==> src/rtl/power_domain_seq.sv <==
// Power-down / power-up sequencer for a single switchable domain.
// Every output is registered and decoded from the state being entered.
module power_domain_seq #(
    parameter int CNT_W       = 8,
    parameter int CLK_DLY     = 4,
    parameter int ISO_DLY     = 1,
    parameter int SAVE_CYC    = 2,
    parameter int RESTORE_CYC = 2,
    parameter int RST_DLY     = 4,
    parameter int PWR_TO      = 200
) (
    input  logic       ck,
    input  logic       rn,
    input  logic       pd_req,
    output logic       pd_ack,
    input  logic       pwr_ok,
    output logic       clk_en,
    output logic       iso_en,
    output logic       ret_save,
    output logic       ret_restore,
    output logic       pwr_en,
    output logic       dom_rst_n,
    output logic       busy,
    output logic       to_err,
    input  logic       err_clr,
    output logic [3:0] state
);
    typedef enum logic [3:0] {
        ST_ON        = 4'd0,
        ST_CLK_STOP  = 4'd1,
        ST_ISOLATE   = 4'd2,
        ST_SAVE      = 4'd3,
        ST_PWR_DOWN  = 4'd4,
        ST_OFF       = 4'd5,
        ST_PWR_UP    = 4'd6,
        ST_RESTORE   = 4'd7,
        ST_RST_REL   = 4'd8,
        ST_ISO_REL   = 4'd9,
        ST_CLK_START = 4'd10
    } st_t;

    st_t              st_q, st_d;
    logic [CNT_W-1:0] cnt_q, len;
    logic             ok_s1, ok_s2;
    logic             last, timeout;
    logic             o_clk_en, o_iso_en, o_save, o_restore;
    logic             o_pwr_en, o_rst_n, o_ack, o_busy;

    assign last  = (cnt_q == CNT_W'(1));
    assign state = st_q;

    always_ff @(posedge ck) begin
        if (!rn) begin
            st_q        <= ST_ON;
            cnt_q       <= '0;
            ok_s1       <= 1'b0;
            ok_s2       <= 1'b0;
            clk_en      <= 1'b1;
            iso_en      <= 1'b0;
            ret_save    <= 1'b0;
            ret_restore <= 1'b0;
            pwr_en      <= 1'b1;
            dom_rst_n   <= 1'b1;
            pd_ack      <= 1'b0;
            busy        <= 1'b0;
            to_err      <= 1'b0;
        end else begin
            st_q  <= st_d;
            ok_s1 <= pwr_ok;
            ok_s2 <= ok_s1;
            // Reload on every state change, otherwise count down to zero.
            if (st_d != st_q)
                cnt_q <= len;
            else if (cnt_q != '0)
                cnt_q <= cnt_q - CNT_W'(1);
            clk_en      <= o_clk_en;
            iso_en      <= o_iso_en;
            ret_save    <= o_save;
            ret_restore <= o_restore;
            pwr_en      <= o_pwr_en;
            dom_rst_n   <= o_rst_n;
            pd_ack      <= o_ack;
            busy        <= o_busy;
            to_err      <= timeout | (to_err & ~err_clr);
        end
    end

    always_comb begin
        st_d    = st_q;
        timeout = 1'b0;
        case (st_q)
            ST_ON:        if (pd_req) st_d = ST_CLK_STOP;
            ST_CLK_STOP:  if (last) st_d = ST_ISOLATE;
            ST_ISOLATE:   if (last) st_d = ST_SAVE;
            ST_SAVE:      if (last) st_d = ST_PWR_DOWN;
            ST_PWR_DOWN: begin
                if (!ok_s2) st_d = ST_OFF;
                else if (last) begin
                    st_d    = ST_OFF;
                    timeout = 1'b1;
                end
            end
            ST_OFF:       if (!pd_req) st_d = ST_PWR_UP;
            ST_PWR_UP: begin
                if (ok_s2) st_d = ST_RESTORE;
                else if (last) begin
                    st_d    = ST_RESTORE;
                    timeout = 1'b1;
                end
            end
            ST_RESTORE:   if (last) st_d = ST_RST_REL;
            ST_RST_REL:   if (last) st_d = ST_ISO_REL;
            ST_ISO_REL:   if (last) st_d = ST_CLK_START;
            ST_CLK_START: if (last) st_d = ST_ON;
            default:      st_d = ST_ON;
        endcase
    end

    // Length loaded into the counter when entering st_d; ON/OFF are untimed.
    always_comb begin
        len = '0;
        case (st_d)
            ST_CLK_STOP, ST_CLK_START: len = CNT_W'(CLK_DLY);
            ST_ISOLATE, ST_ISO_REL:    len = CNT_W'(ISO_DLY);
            ST_SAVE:                   len = CNT_W'(SAVE_CYC);
            ST_RESTORE:                len = CNT_W'(RESTORE_CYC);
            ST_RST_REL:                len = CNT_W'(RST_DLY);
            ST_PWR_DOWN, ST_PWR_UP:    len = CNT_W'(PWR_TO);
            default:                   len = '0;
        endcase
    end

    always_comb begin
        o_clk_en  = (st_d == ST_ON) || (st_d == ST_CLK_START);
        o_iso_en  = (st_d == ST_ISOLATE) || (st_d == ST_SAVE) || (st_d == ST_PWR_DOWN) ||
                    (st_d == ST_OFF) || (st_d == ST_PWR_UP) || (st_d == ST_RESTORE) ||
                    (st_d == ST_RST_REL);
        o_save    = (st_d == ST_SAVE);
        o_restore = (st_d == ST_RESTORE);
        o_pwr_en  = !((st_d == ST_PWR_DOWN) || (st_d == ST_OFF));
        o_rst_n   = !((st_d == ST_PWR_UP) || (st_d == ST_RESTORE));
        // pd_ack reports the last completed sequence, so it stays high through power-up.
        o_ack     = (st_d == ST_OFF) || (st_d == ST_PWR_UP) || (st_d == ST_RESTORE) ||
                    (st_d == ST_RST_REL) || (st_d == ST_ISO_REL) || (st_d == ST_CLK_START);
        o_busy    = !((st_d == ST_ON) || (st_d == ST_OFF));
    end
endmodule

==> config.mk <==
export PLATFORM = asap7
export DESIGN_NAME = power_domain_seq
export DESIGN_NICKNAME = d
export VERILOG_FILES = /design/src/rtl/power_domain_seq.sv
export SDC_FILE = /design/constraint.sdc
export NUM_CORES = 1
export LEC_CHECK = 0
export BUFFER_PORTS_ARGS = -buffer_cell BUFx2_ASAP7_75t_R
export CAP_MARGIN = 0
export CORE_MARGIN = 1.5
export CORE_UTILIZATION = 60
export CORNER = WC
export CTS_BUF_LIST = BUFx2_ASAP7_75t_R
export CTS_CLUSTER_DIAMETER = 15
export DETAILED_ROUTE_END_ITERATION = 8
export GPL_TIMING_DRIVEN = 0
export PLACE_DENSITY_LB_ADDON = 0.15
export REMOVE_ABC_BUFFERS = 1
export SLEW_MARGIN = 20
export SYNTH_ARGS = -nofsm -noshare
export SYNTH_HDL_FRONTEND = slang
export SYNTH_SLANG_ARGS = --single-unit
==> constraint.sdc <==
# times in ps, capacitances in fF
create_clock -name ck -period 539 [get_ports ck]
set_input_delay 26.95 -clock ck [delete_from_list [all_inputs] [get_ports ck]]
set_output_delay 26.95 -clock ck [all_outputs]
set_load 5 [all_outputs]
==> results of run 1 <==
worst reg2reg max path, stage delays in order (launching register included):
cell and delay, ps:
DFFHQNx2 134, INVx2 52, OR3x1 60, AO221x1 65, AO32x1 58, AOI221x1 29, BUFx6f 36, AND2x2 33
AND3x2 40
worst max-delay path by stage:
stage | from | end | slack [ps] | cells after the start
global placement | state[2] | cnt_q[4] | -20 | 7
global route | cnt_q[3] | cnt_q[4] | -0.2 | 8
finish | state[2] | cnt_q[4] | 12 | 8
floorplan | state[2] | cnt_q[4] | -0.6 | 7
CTS | cnt_q[3] | cnt_q[1] | 9 | 8
detailed placement | state[2] | cnt_q[4] | -25 | 7
power breakdown:
part           switching [uW]  internal [uW]  total [uW]
Sequential               7.07           52.7        59.8
Combinational            45.1           48.9        94.2
Clock                    12.6           5.33        17.9
Total                    64.8            107         172
cells by family after synthesis:
logic type / count (synthesis)
and+or+nand+nor: 66
AOI/OAI and AO/OA: 39
xor gates and xnor gates: 6
buffers and inverters: 26
DFF: 23
cell usage after synthesis (2+ instances only):
| library cell | instances | area (um^2) |
|---|---|---|
| AOI21x1 | 6 | 0.700 |
| OR4x1 | 3 | 0.306 |
| AND5x1 | 2 | 0.233 |
| AND2x2 | 15 | 1.31 |
| AND4x1 | 4 | 0.408 |
| BUFx2 | 4 | 0.292 |
| AO21x1 | 11 | 0.962 |
| INVx1 | 14 | 0.612 |
| NAND2x1 | 12 | 1.05 |
| AO221x1 | 3 | 0.437 |
| NOR2x1 | 7 | 0.612 |
| INVx3 | 2 | 0.146 |
| AND3x1 | 12 | 1.05 |
| AOI211x1 | 2 | 0.350 |
| OA21x2 | 13 | 1.33 |
| BUFx6f | 4 | 0.583 |
| OR3x1 | 4 | 0.350 |
| AND4x2 | 2 | 0.233 |
| DFFHQNx1 | 23 | 6.71 |
| XOR2x2 | 2 | 0.321 |
| XNOR2x2 | 4 | 0.642 |
cell usage in the layout (no fill, tap or decap), types with 2 or more instances in the layout:
master,count
INVx3,2
AND4x2,2
AO21x1,11
AOI211x1,2
AND5x1,2
XOR2x2,2
NAND2x1,12
OA21x2,13
BUFx2,30
AND3x1,12
XNOR2x2,4
OR4x1,3
AND4x1,4
DFFHQNx1,20
NOR2x1,7
AOI21x1,6
OR3x1,3
INVx1,14
AO221x1,3
DFFHQNx2,3
AND2x2,15
metal layers:
layer | wire length (um) | share of wire | track usage | vias up
M2 | 127 | 0.36 | 0.117 | 802
M4 | 33 | 0.094 | 0.0180 | 12
M1 | - | - | - | 604
M5 | 10 | 0.028 | 0.0195 | 0
M3 | 179 | 0.51 | 0.122 | 70
M6 | 0 | 0 | 0 | 0
M7 | 0 | 0 | 0 | -
layout make-up:
type / count / area (um^2) / share of cell area
clock buffers: 3 / 0.219 / 0.00941
multi-input cells: 111 / 11.8 / 0.508
clock inverters: 1 / 0.0875 / 0.00376
well taps: 42 / 1.22 / 0.0527
flip-flops and latches: 23 / 6.75 / 0.290
repair buffers: 29 / 2.20 / 0.0947
inverters: 18 / 0.962 / 0.0414
through the flow:
stage | utilization | cells
after floorplan | - | 152
after global placement | 0.668 | 211
after detailed placement | 0.668 | 211
after CTS | 0.708 | 227
after global routing | 0.709 | 227
final | 0.709 | 227
what timing repair did:
item,4_1_cts,5_1_grt
hold endpoints to repair,3,0
setup buffers,8,0
endpoints found under the setup margin,8,3
gates resized for setup,2,3
hold buffers,4,0
pin swaps,0,0
==> impl_results.md, run 1 <==
- Status: finished clean
- WHS: 9.46 ps
- Post-layout minimum cycle time: 527 ps
- H-tree depth: 1
- Fin crit share: 0.978
- Main combinational cell family by area after synthesis: simple AND/OR/NAND/NOR gates
- Pwr/cell area: 7400 nW/um^2
- Total core area: 32.8 um^2
- Clock sink total: 23
- Row cnt: 21
- Gate Count Post-Synth: 160
- R2R depth: 8
- Total GRT Usage: 0.0571
- Reg-to-reg startpoint: state[2]
- Slew @ Worst Pin: 133 ps
- Hold Crit Depth: 4
- R2r endpoint: cnt_q[4]
- GRT overflow: 0
- # diodes: 0
- ANT nets after route: 0
- Max-slew headroom: 0.586
- Dominant synthesized flop cell: DFFHQNx1
- Worst setup SP type: register
- Area grow syn2layout: 14.4%
- Starting Density: 0.620
- CTS root buffer: BUFx2
- Proportion of layout cells with a drive suffix above 1: 0.449
- Worst Hold End: to_err
- Register bit total from synthesis: 23
- Largest net degree at the start of global routing: 16
- Post-synthesis xor/xnor area fraction: 0.0474
- Clk slew on worst S/H paths: 65 ps
- Setup TNS: 0 ps
- CTS Buffer Depth: 2
- Seq/Total Area, Yosys: 0.330
- Drt initial violations: 20
- Clk_skew: 8.09 ps
- Top reg by flops: cnt_q
- Setup slack after layout: 11.7 ps
- Number of vias per cell: 6.56
- Final instance area: 23.2 um^2
- Post-synthesis compound-gate area fraction: 0.218
- Die H: 8.82 um
- CP Data Required Time: 593 ps
- First-pass GRT wire length: 598 um
- Drt drc: 0
- Hold Vio Cnt, Final: 0
- Total number of vias: 1488
- Top delay family on crit path: compound AO/OA/AOI/OAI gates
- Number of synthesis warnings: 1
- Crit-path max cell delay: 134 ps
- Setup WS pre-CTS: -24.9 ps
- Crit path cell chain: INVx2 > OR3x1 > AO221x1 > AO32x1 > AOI221x1 > BUFx6f > AND2x2 > AND3x2
- Adder-Cell Fraction of Synth Area: 0
- Worst-skew pair later-pin latency: 74 ps
- IO Count: 18
- Max FFs per register: 8
- Async set-or-reset flop fraction in the synthesized netlist: 0
- Crit Path Category: register to register
- Crit Path Max Fanout: 12
- Final setup vio count: 0
- Fillers: 180
- Unique cell type count in the Yosys netlist: 32
- Synthesized area: 20.3 um^2
- Die width: 8.82 um
- Min-delay src: err_clr
- Vias in the first global route: 1371
- Largest vdd supply drop: 0.00551 V
- Critical path's slowest cell: DFFHQNx2
- Crit path arrival time: 581 ps
- Simple-Gate Fraction of Synth Area: 0.314
- Input/output buffers: 17
- Crit end category: register
- Worst reg2reg setup slack: 12 ps
- Pwr Total: 172 uW
- CTS buffer count: 3
- WL final: 351 um
- Crit path buffers/inverters: 2
- MaxCap Viol Count: 0
- Die footprint: 77.8 um^2
- Pleak: 0.302 uW
- TritonRoute pass-1 iters: 3
- Fmax: 1.90 GHz
- Nets: 191
- HP Class: input pin to register
- CTS tree: built
- Slew Viols, Final: 0
- Routed length per instance: 1.55 um
- Syn_area_per_cell: 0.127 um^2
- Final HPWL DP: 264 um
- Dpl cell area: 21.9 um^2
- RD Place Congestion: 0.498
Power figures use the tool's default switching activity.
==> inputs of run 2 (changes only) <==
CORE_ASPECT_RATIO = 0.9   (was default)
==> impl_results.md, run 2 (synthesized netlist as in run 1, its figures left out) <==
- Status: finished clean
- Slew Viols, Final: 0 (unchanged)
- Area grow syn2layout: 15.1%
- IO Count: 18 (unchanged)
- Largest vdd supply drop: 0.00264 V (-52%)
- Top reg by flops: cnt_q
- ANT nets after route: 0 (unchanged)
- Total GRT Usage: 0.0600 (+0.00291)
- Crit end category: register
- WL M4: 41 um (+24%)
- Fmax: 1.90 GHz (+0.36%)
- Drt initial violations: 15 (-25%)
- Clk_skew: 7.51 ps (-0.582 ps)
- Dpl cells: 207 (-1.9%)
- Crit path buffers/inverters: 1 (-1)
- Vias in the first global route: 1307 (-4.7%)
- GRT overflow: 0 (unchanged)
- Worst-skew pair later-pin latency: 74 ps (about the same)
- Fin crit share: 0.975 (-0.00350)
- Routed wl M3: 182 um (+1.7%)
- Clk slew on worst S/H paths: 62 ps (-3 ps)
- Die H: 8.52 um (-3.4%)
- Largest net degree at the start of global routing: 16 (unchanged)
- Starting Density: 0.649 (+0.0289)
- CTS buffer count: 3 (unchanged)
- Final setup vio count: 0 (unchanged)
- Top delay family on crit path: compound AO/OA/AOI/OAI gates
- Commonest non-fill, non-tap cell in the layout: BUFx2
- Nets: 195 (+2.1%)
- Input/output buffers: 17 (unchanged)
- Crit Path Category: register to register
- CTS Buffer Depth: 2 (unchanged)
- Post-layout minimum cycle time: 525 ps (-1.89 ps)
- Total core area: 31.3 um^2 (-4.5%)
- HP Class: input pin to register
- Row cnt: 19 (-9.5%)
- CTS tree: built
- CP Data Required Time: 594 ps (+2 ps)
- Hold Vio Cnt, Final: 0 (unchanged)
- TritonRoute pass-1 iters: 2 (-1)
- Pleak: 0.306 uW (+1.3%)
- Number of vias per cell: 6.50 (-0.81%)
- Die footprint: 77.8 um^2 (about the same)
- Pwr Total: 174 uW (+1.3%)
- Max-slew headroom: 0.699 (+0.114)
- Clock sink total: 23 (unchanged)
- First-pass GRT wire length: 600 um (+0.33%)
- Crit Path Max Fanout: 7 (-5)
- Final cell count without fillers: 227 (unchanged)
- Wl on M2: 144 um (+13%)
- Crit path arrival time: 581 ps (about the same)
- Fillers: 145 (-19%)
- Critical path's slowest cell: DFFHQNx1
- Die width: 9.13 um (+3.6%)
- Max FFs per register: 8 (unchanged)
- Highest-count cells in the layout ignoring fill and taps: BUFx2 (35), DFFHQNx1 (19), AND2x2 (15)
- Total number of vias: 1476 (-0.81%)
- Final HPWL DP: 268 um (+1.5%)
- Proportion of layout cells with a drive suffix above 1: 0.466 (+0.0170)
- MaxCap Viol Count: 0 (unchanged)
- Crit path cell chain: NAND2x1 > OR5x2 > AO221x1 > AO32x1 > AOI221x1 > BUFx6f > AND3x1 > OA21x2
- CTS root buffer: BUFx2
- Setup TNS: 0 ps (unchanged)
- Pwr/cell area: 7450 nW/um^2 (+0.62%)
- Drt drc: 0 (unchanged)
- Routed length per instance: 1.64 um (+6.3%)
- WL final: 373 um (+6.3%)
- H-tree depth: 1 (unchanged)
- Slew @ Worst Pin: 96.2 ps (-36.4 ps)
- RD Place Congestion: 0.515 (+3.3%)
- Worst setup SP type: register
- # diodes: 0 (unchanged)
- Crit-path max cell delay: 113 ps (-21 ps)
[run 2: changes by cell type in the layout (fill, tap and decap cells not counted), sizes merged]
| cell | delta |
|---|---|
| BUF | +4 |
[run 2: worst reg2reg max path: cells and delay by family (launching register included)]
family | cells | stage delay [ps]
flip-flops | 1 | 113
AND/OR/NAND/NOR | 3 | 168
AO/OA/AOI/OAI | 4 | 192
buffers and inverters | 1 | 35
[run 2: repair_timing]
item                                   CTS  global route
endpoints found under the hold margin    3             0
setup buffers                            7             5
setup endpoints to repair                7             4
resized for setup                        2             4
hold buffers                             4             0
cloned                                   0             0
[run 2: final cells by class]
type	instances	area, um^2	share of cell area
multi-input combinational	111	11.8	0.504
sequential	23	6.77	0.289
timing repair buffer	33	2.48	0.106
tap	38	1.11	0.0474
inverter	18	0.962	0.0411
clock buffer	3	0.219	0.00935
clock inverter	1	0.0583	0.00249
[run 2: metrics by stage]
step,cell area [um^2],hold WS [ps],util,setup slack (ps)
after floorplan,19.4,30.2,-,-0.598
after global placement,21.8,62.6,0.696,-19.1
after detailed placement,21.8,62.7,0.696,-25.1
after CTS,23.0,10.8,0.734,2.88
after global routing,23.4,8.45,0.747,-0.826
final,23.4,12.5,0.747,13.6
[run 2: path summary, 6_finish.rpt]
| path | end | from | cells after the start | slack, ps |
|---|---|---|---|---|
| setup / recovery | cnt_q[0] | cnt_q[4] | 8 | 14 |
| hold / removal | to_err | err_clr | 4 | 12 |
| setup reg to reg | cnt_q[0] | cnt_q[4] | 8 | 14 |
| hold reg to reg | ok_s2 | ok_s1 | 1 | 73 |
[run 2: where the power goes]
part           switching, uW  total, uW  internal, uW
sequential              7.51       60.3          52.8
combinational           45.4       96.7          51.0
clock                   12.2       17.1          4.92
[run 2: routing by layer]
| layer | track usage | vias to the layer above | share of wire |
|---|---|---|---|
| M1 | - | 612 | - |
| M2 | 0.124 | 759 | 0.39 |
| M3 | 0.125 | 96 | 0.49 |
| M4 | 0.0271 | 9 | 0.11 |
| M5 | 0.0148 | 0 | 0.013 |
| M6 | 0 | 0 | 0 |
| M7 | 0 | - | 0 |
==> inputs of run 3 (changes only) <==
CORE_MARGIN = 1   (was 1.5)
==> impl_results.md, run 3 (synthesized netlist as in run 1, its figures left out) <==
- Status: finished clean
- Fillers: 170 (+17%)
- Drt drc: 0 (unchanged)
- Final instance area: 23.6 um^2 (+1.0%)
- Critical path's slowest cell: DFFHQNx1
- Crit end category: register
- # diodes: 0 (unchanged)
- Crit path cell chain: AND4x2 > AND5x2 > AND5x1 > AOI21x1 > NAND2x2 > OA21x2 > OA31x2
- Max FFs per register: 8 (unchanged)
- Nets: 197 (+1.0%)
- Routed wl M3: 159 um (-13%)
- Pwr Total: 175 uW (+0.70%)
- TritonRoute pass-1 iters: 4 (+2)
- Die width: 8.13 um (-11%)
- Largest vdd supply drop: 0.00232 V (-12%)
- Final core utilization: 0.717 (-0.0303)
- H-tree depth: 1 (unchanged)
- First-pass GRT wire length: 564 um (-6.0%)
- CP Data Required Time: 594 ps (about the same)
- Crit path buffers/inverters: 0 (-1)
- Fin crit share: 0.976 (+0.00132)
- Input/output buffers: 17 (unchanged)
- Max-slew headroom: 0.714 (+0.0150)
- Highest-count cells in the layout ignoring fill and taps: BUFx2 (37), DFFHQNx1 (19), AND2x2 (15)
- Wl on M2: 135 um (-6.3%)
- Top reg by flops: cnt_q
- Row cnt: 20 (+1)
- Final HPWL DP: 252 um (-5.7%)
- Pwr/cell area: 7420 nW/um^2 (-0.29%)
- WL final: 336 um (-9.9%)
- Total GRT Usage: 0.0696 (+0.00952)
- Vias in the first global route: 1313 (+0.46%)
- IO Count: 18 (unchanged)
- RD Place Congestion: 0.500 (-2.8%)
- Total number of vias: 1468 (-0.54%)
- Top delay family on crit path: simple AND/OR/NAND/NOR gates
- Total core area: 33.0 um^2 (+5.3%)
- CTS root buffer: BUFx2
- Crit Path Category: register to register
- Starting Density: 0.616 (-0.0324)
- Final setup vio count: 0 (unchanged)
- Post-layout minimum cycle time: 526 ps (+0.712 ps)
- Clk_skew: 8.46 ps (+0.955 ps)
- Die footprint: 61.1 um^2 (-21%)
- ANT nets after route: 0 (unchanged)
- Clk slew on worst S/H paths: 62 ps (about the same)
- Crit path arrival time: 581 ps (about the same)
- Commonest non-fill, non-tap cell in the layout: BUFx2
- MaxCap Viol Count: 0 (unchanged)
- Routed length per instance: 1.45 um (-11%)
- Number of vias per cell: 6.35 (-2.3%)
- Worst setup SP type: register
- CTS Buffer Depth: 2 (unchanged)
- CTS buffer count: 3 (unchanged)
- Pleak: 0.309 uW (+1.2%)
- GRT overflow: 0 (unchanged)
- Hold Vio Cnt, Final: 0 (unchanged)
- Largest net degree at the start of global routing: 16 (unchanged)
- WL M4: 32 um (-22%)
- Slew Viols, Final: 0 (unchanged)
- Worst-skew pair later-pin latency: 74 ps (about the same)
- Crit Path Max Fanout: 10 (+3)
- Fmax: 1.90 GHz (-0.14%)
- Dpl cell area: 21.8 um^2 (+0.27%)
- Clock sink total: 23 (unchanged)
- CTS tree: built
- Area grow syn2layout: 16.3%
- Crit-path max cell delay: 116 ps (+3 ps)
- Proportion of layout cells with a drive suffix above 1: 0.471 (+0.00560)
- Die H: 7.52 um (-12%)
- Slew @ Worst Pin: 91.4 ps (-4.79 ps)
- HP Class: input pin to register
- Drt initial violations: 32 (+17)
-- run 3: report_power, final --
group | internal (uW) | leakage [uW] | switching, uW
Clock | 5.33 | 0.00424 | 12.7
Combinational | 51.4 | 0.240 | 44.6
Sequential | 52.8 | 0.0650 | 8.22
-- run 3: layout make-up --
class / count / area (um^2) / share of cell area
multi-input combinational: 111 / 11.8 / 0.499
sequential: 23 / 6.77 / 0.286
timing repair buffer: 35 / 2.62 / 0.111
tap: 40 / 1.17 / 0.0494
inverter: 18 / 0.962 / 0.0407
clock buffer: 3 / 0.219 / 0.00926
clock inverter: 1 / 0.0875 / 0.00370
-- run 3: worst paths after layout --
kind | from | end | slack [ps] | cells after the start
max | cnt_q[4] | busy | 13 | 7
min | err_clr | to_err | 11 | 4
max reg2reg | cnt_q[4] | busy | 13 | 7
min reg2reg | ok_s1 | ok_s2 | 74 | 1
-- run 3: what timing repair did --
action                                  4_1_cts  5_1_grt
endpoints found under the hold margin         3        0
hold buffers                                  4        0
setup buffers                                 1       13
pin swaps                                     3        0
resized for setup                             3        3
endpoints found under the setup margin        8        6
-- run 3: worst min-delay path: stages --
cell and delay (ps):
BUFx2 19, BUFx2 23, NOR2x1 11, OA21x2 35
-- run 3: metrics by stage --
step,setup slack [ps],setup TNS (ps),instances,hold WS [ps]
4_1_cts,1.08,0,218,9.25
3_5_place_dp,-23.8,-77.8,209,62.8
5_1_grt,-0.386,-0.386,231,5.70
3_3_place_gp,-18.7,-56.1,209,62.6
6_report,12.9,0,231,11.2
2_1_floorplan,-0.598,-0.598,152,30.2
-- run 3: routing by layer --
metal,up-vias,track usage,part of all wire
M6,0,0,0
M5,0,0.0206,0.024
M1,616,-,-
M4,12,0.0235,0.095
M2,760,0.161,0.40
M7,-,0,0
M3,80,0.135,0.47
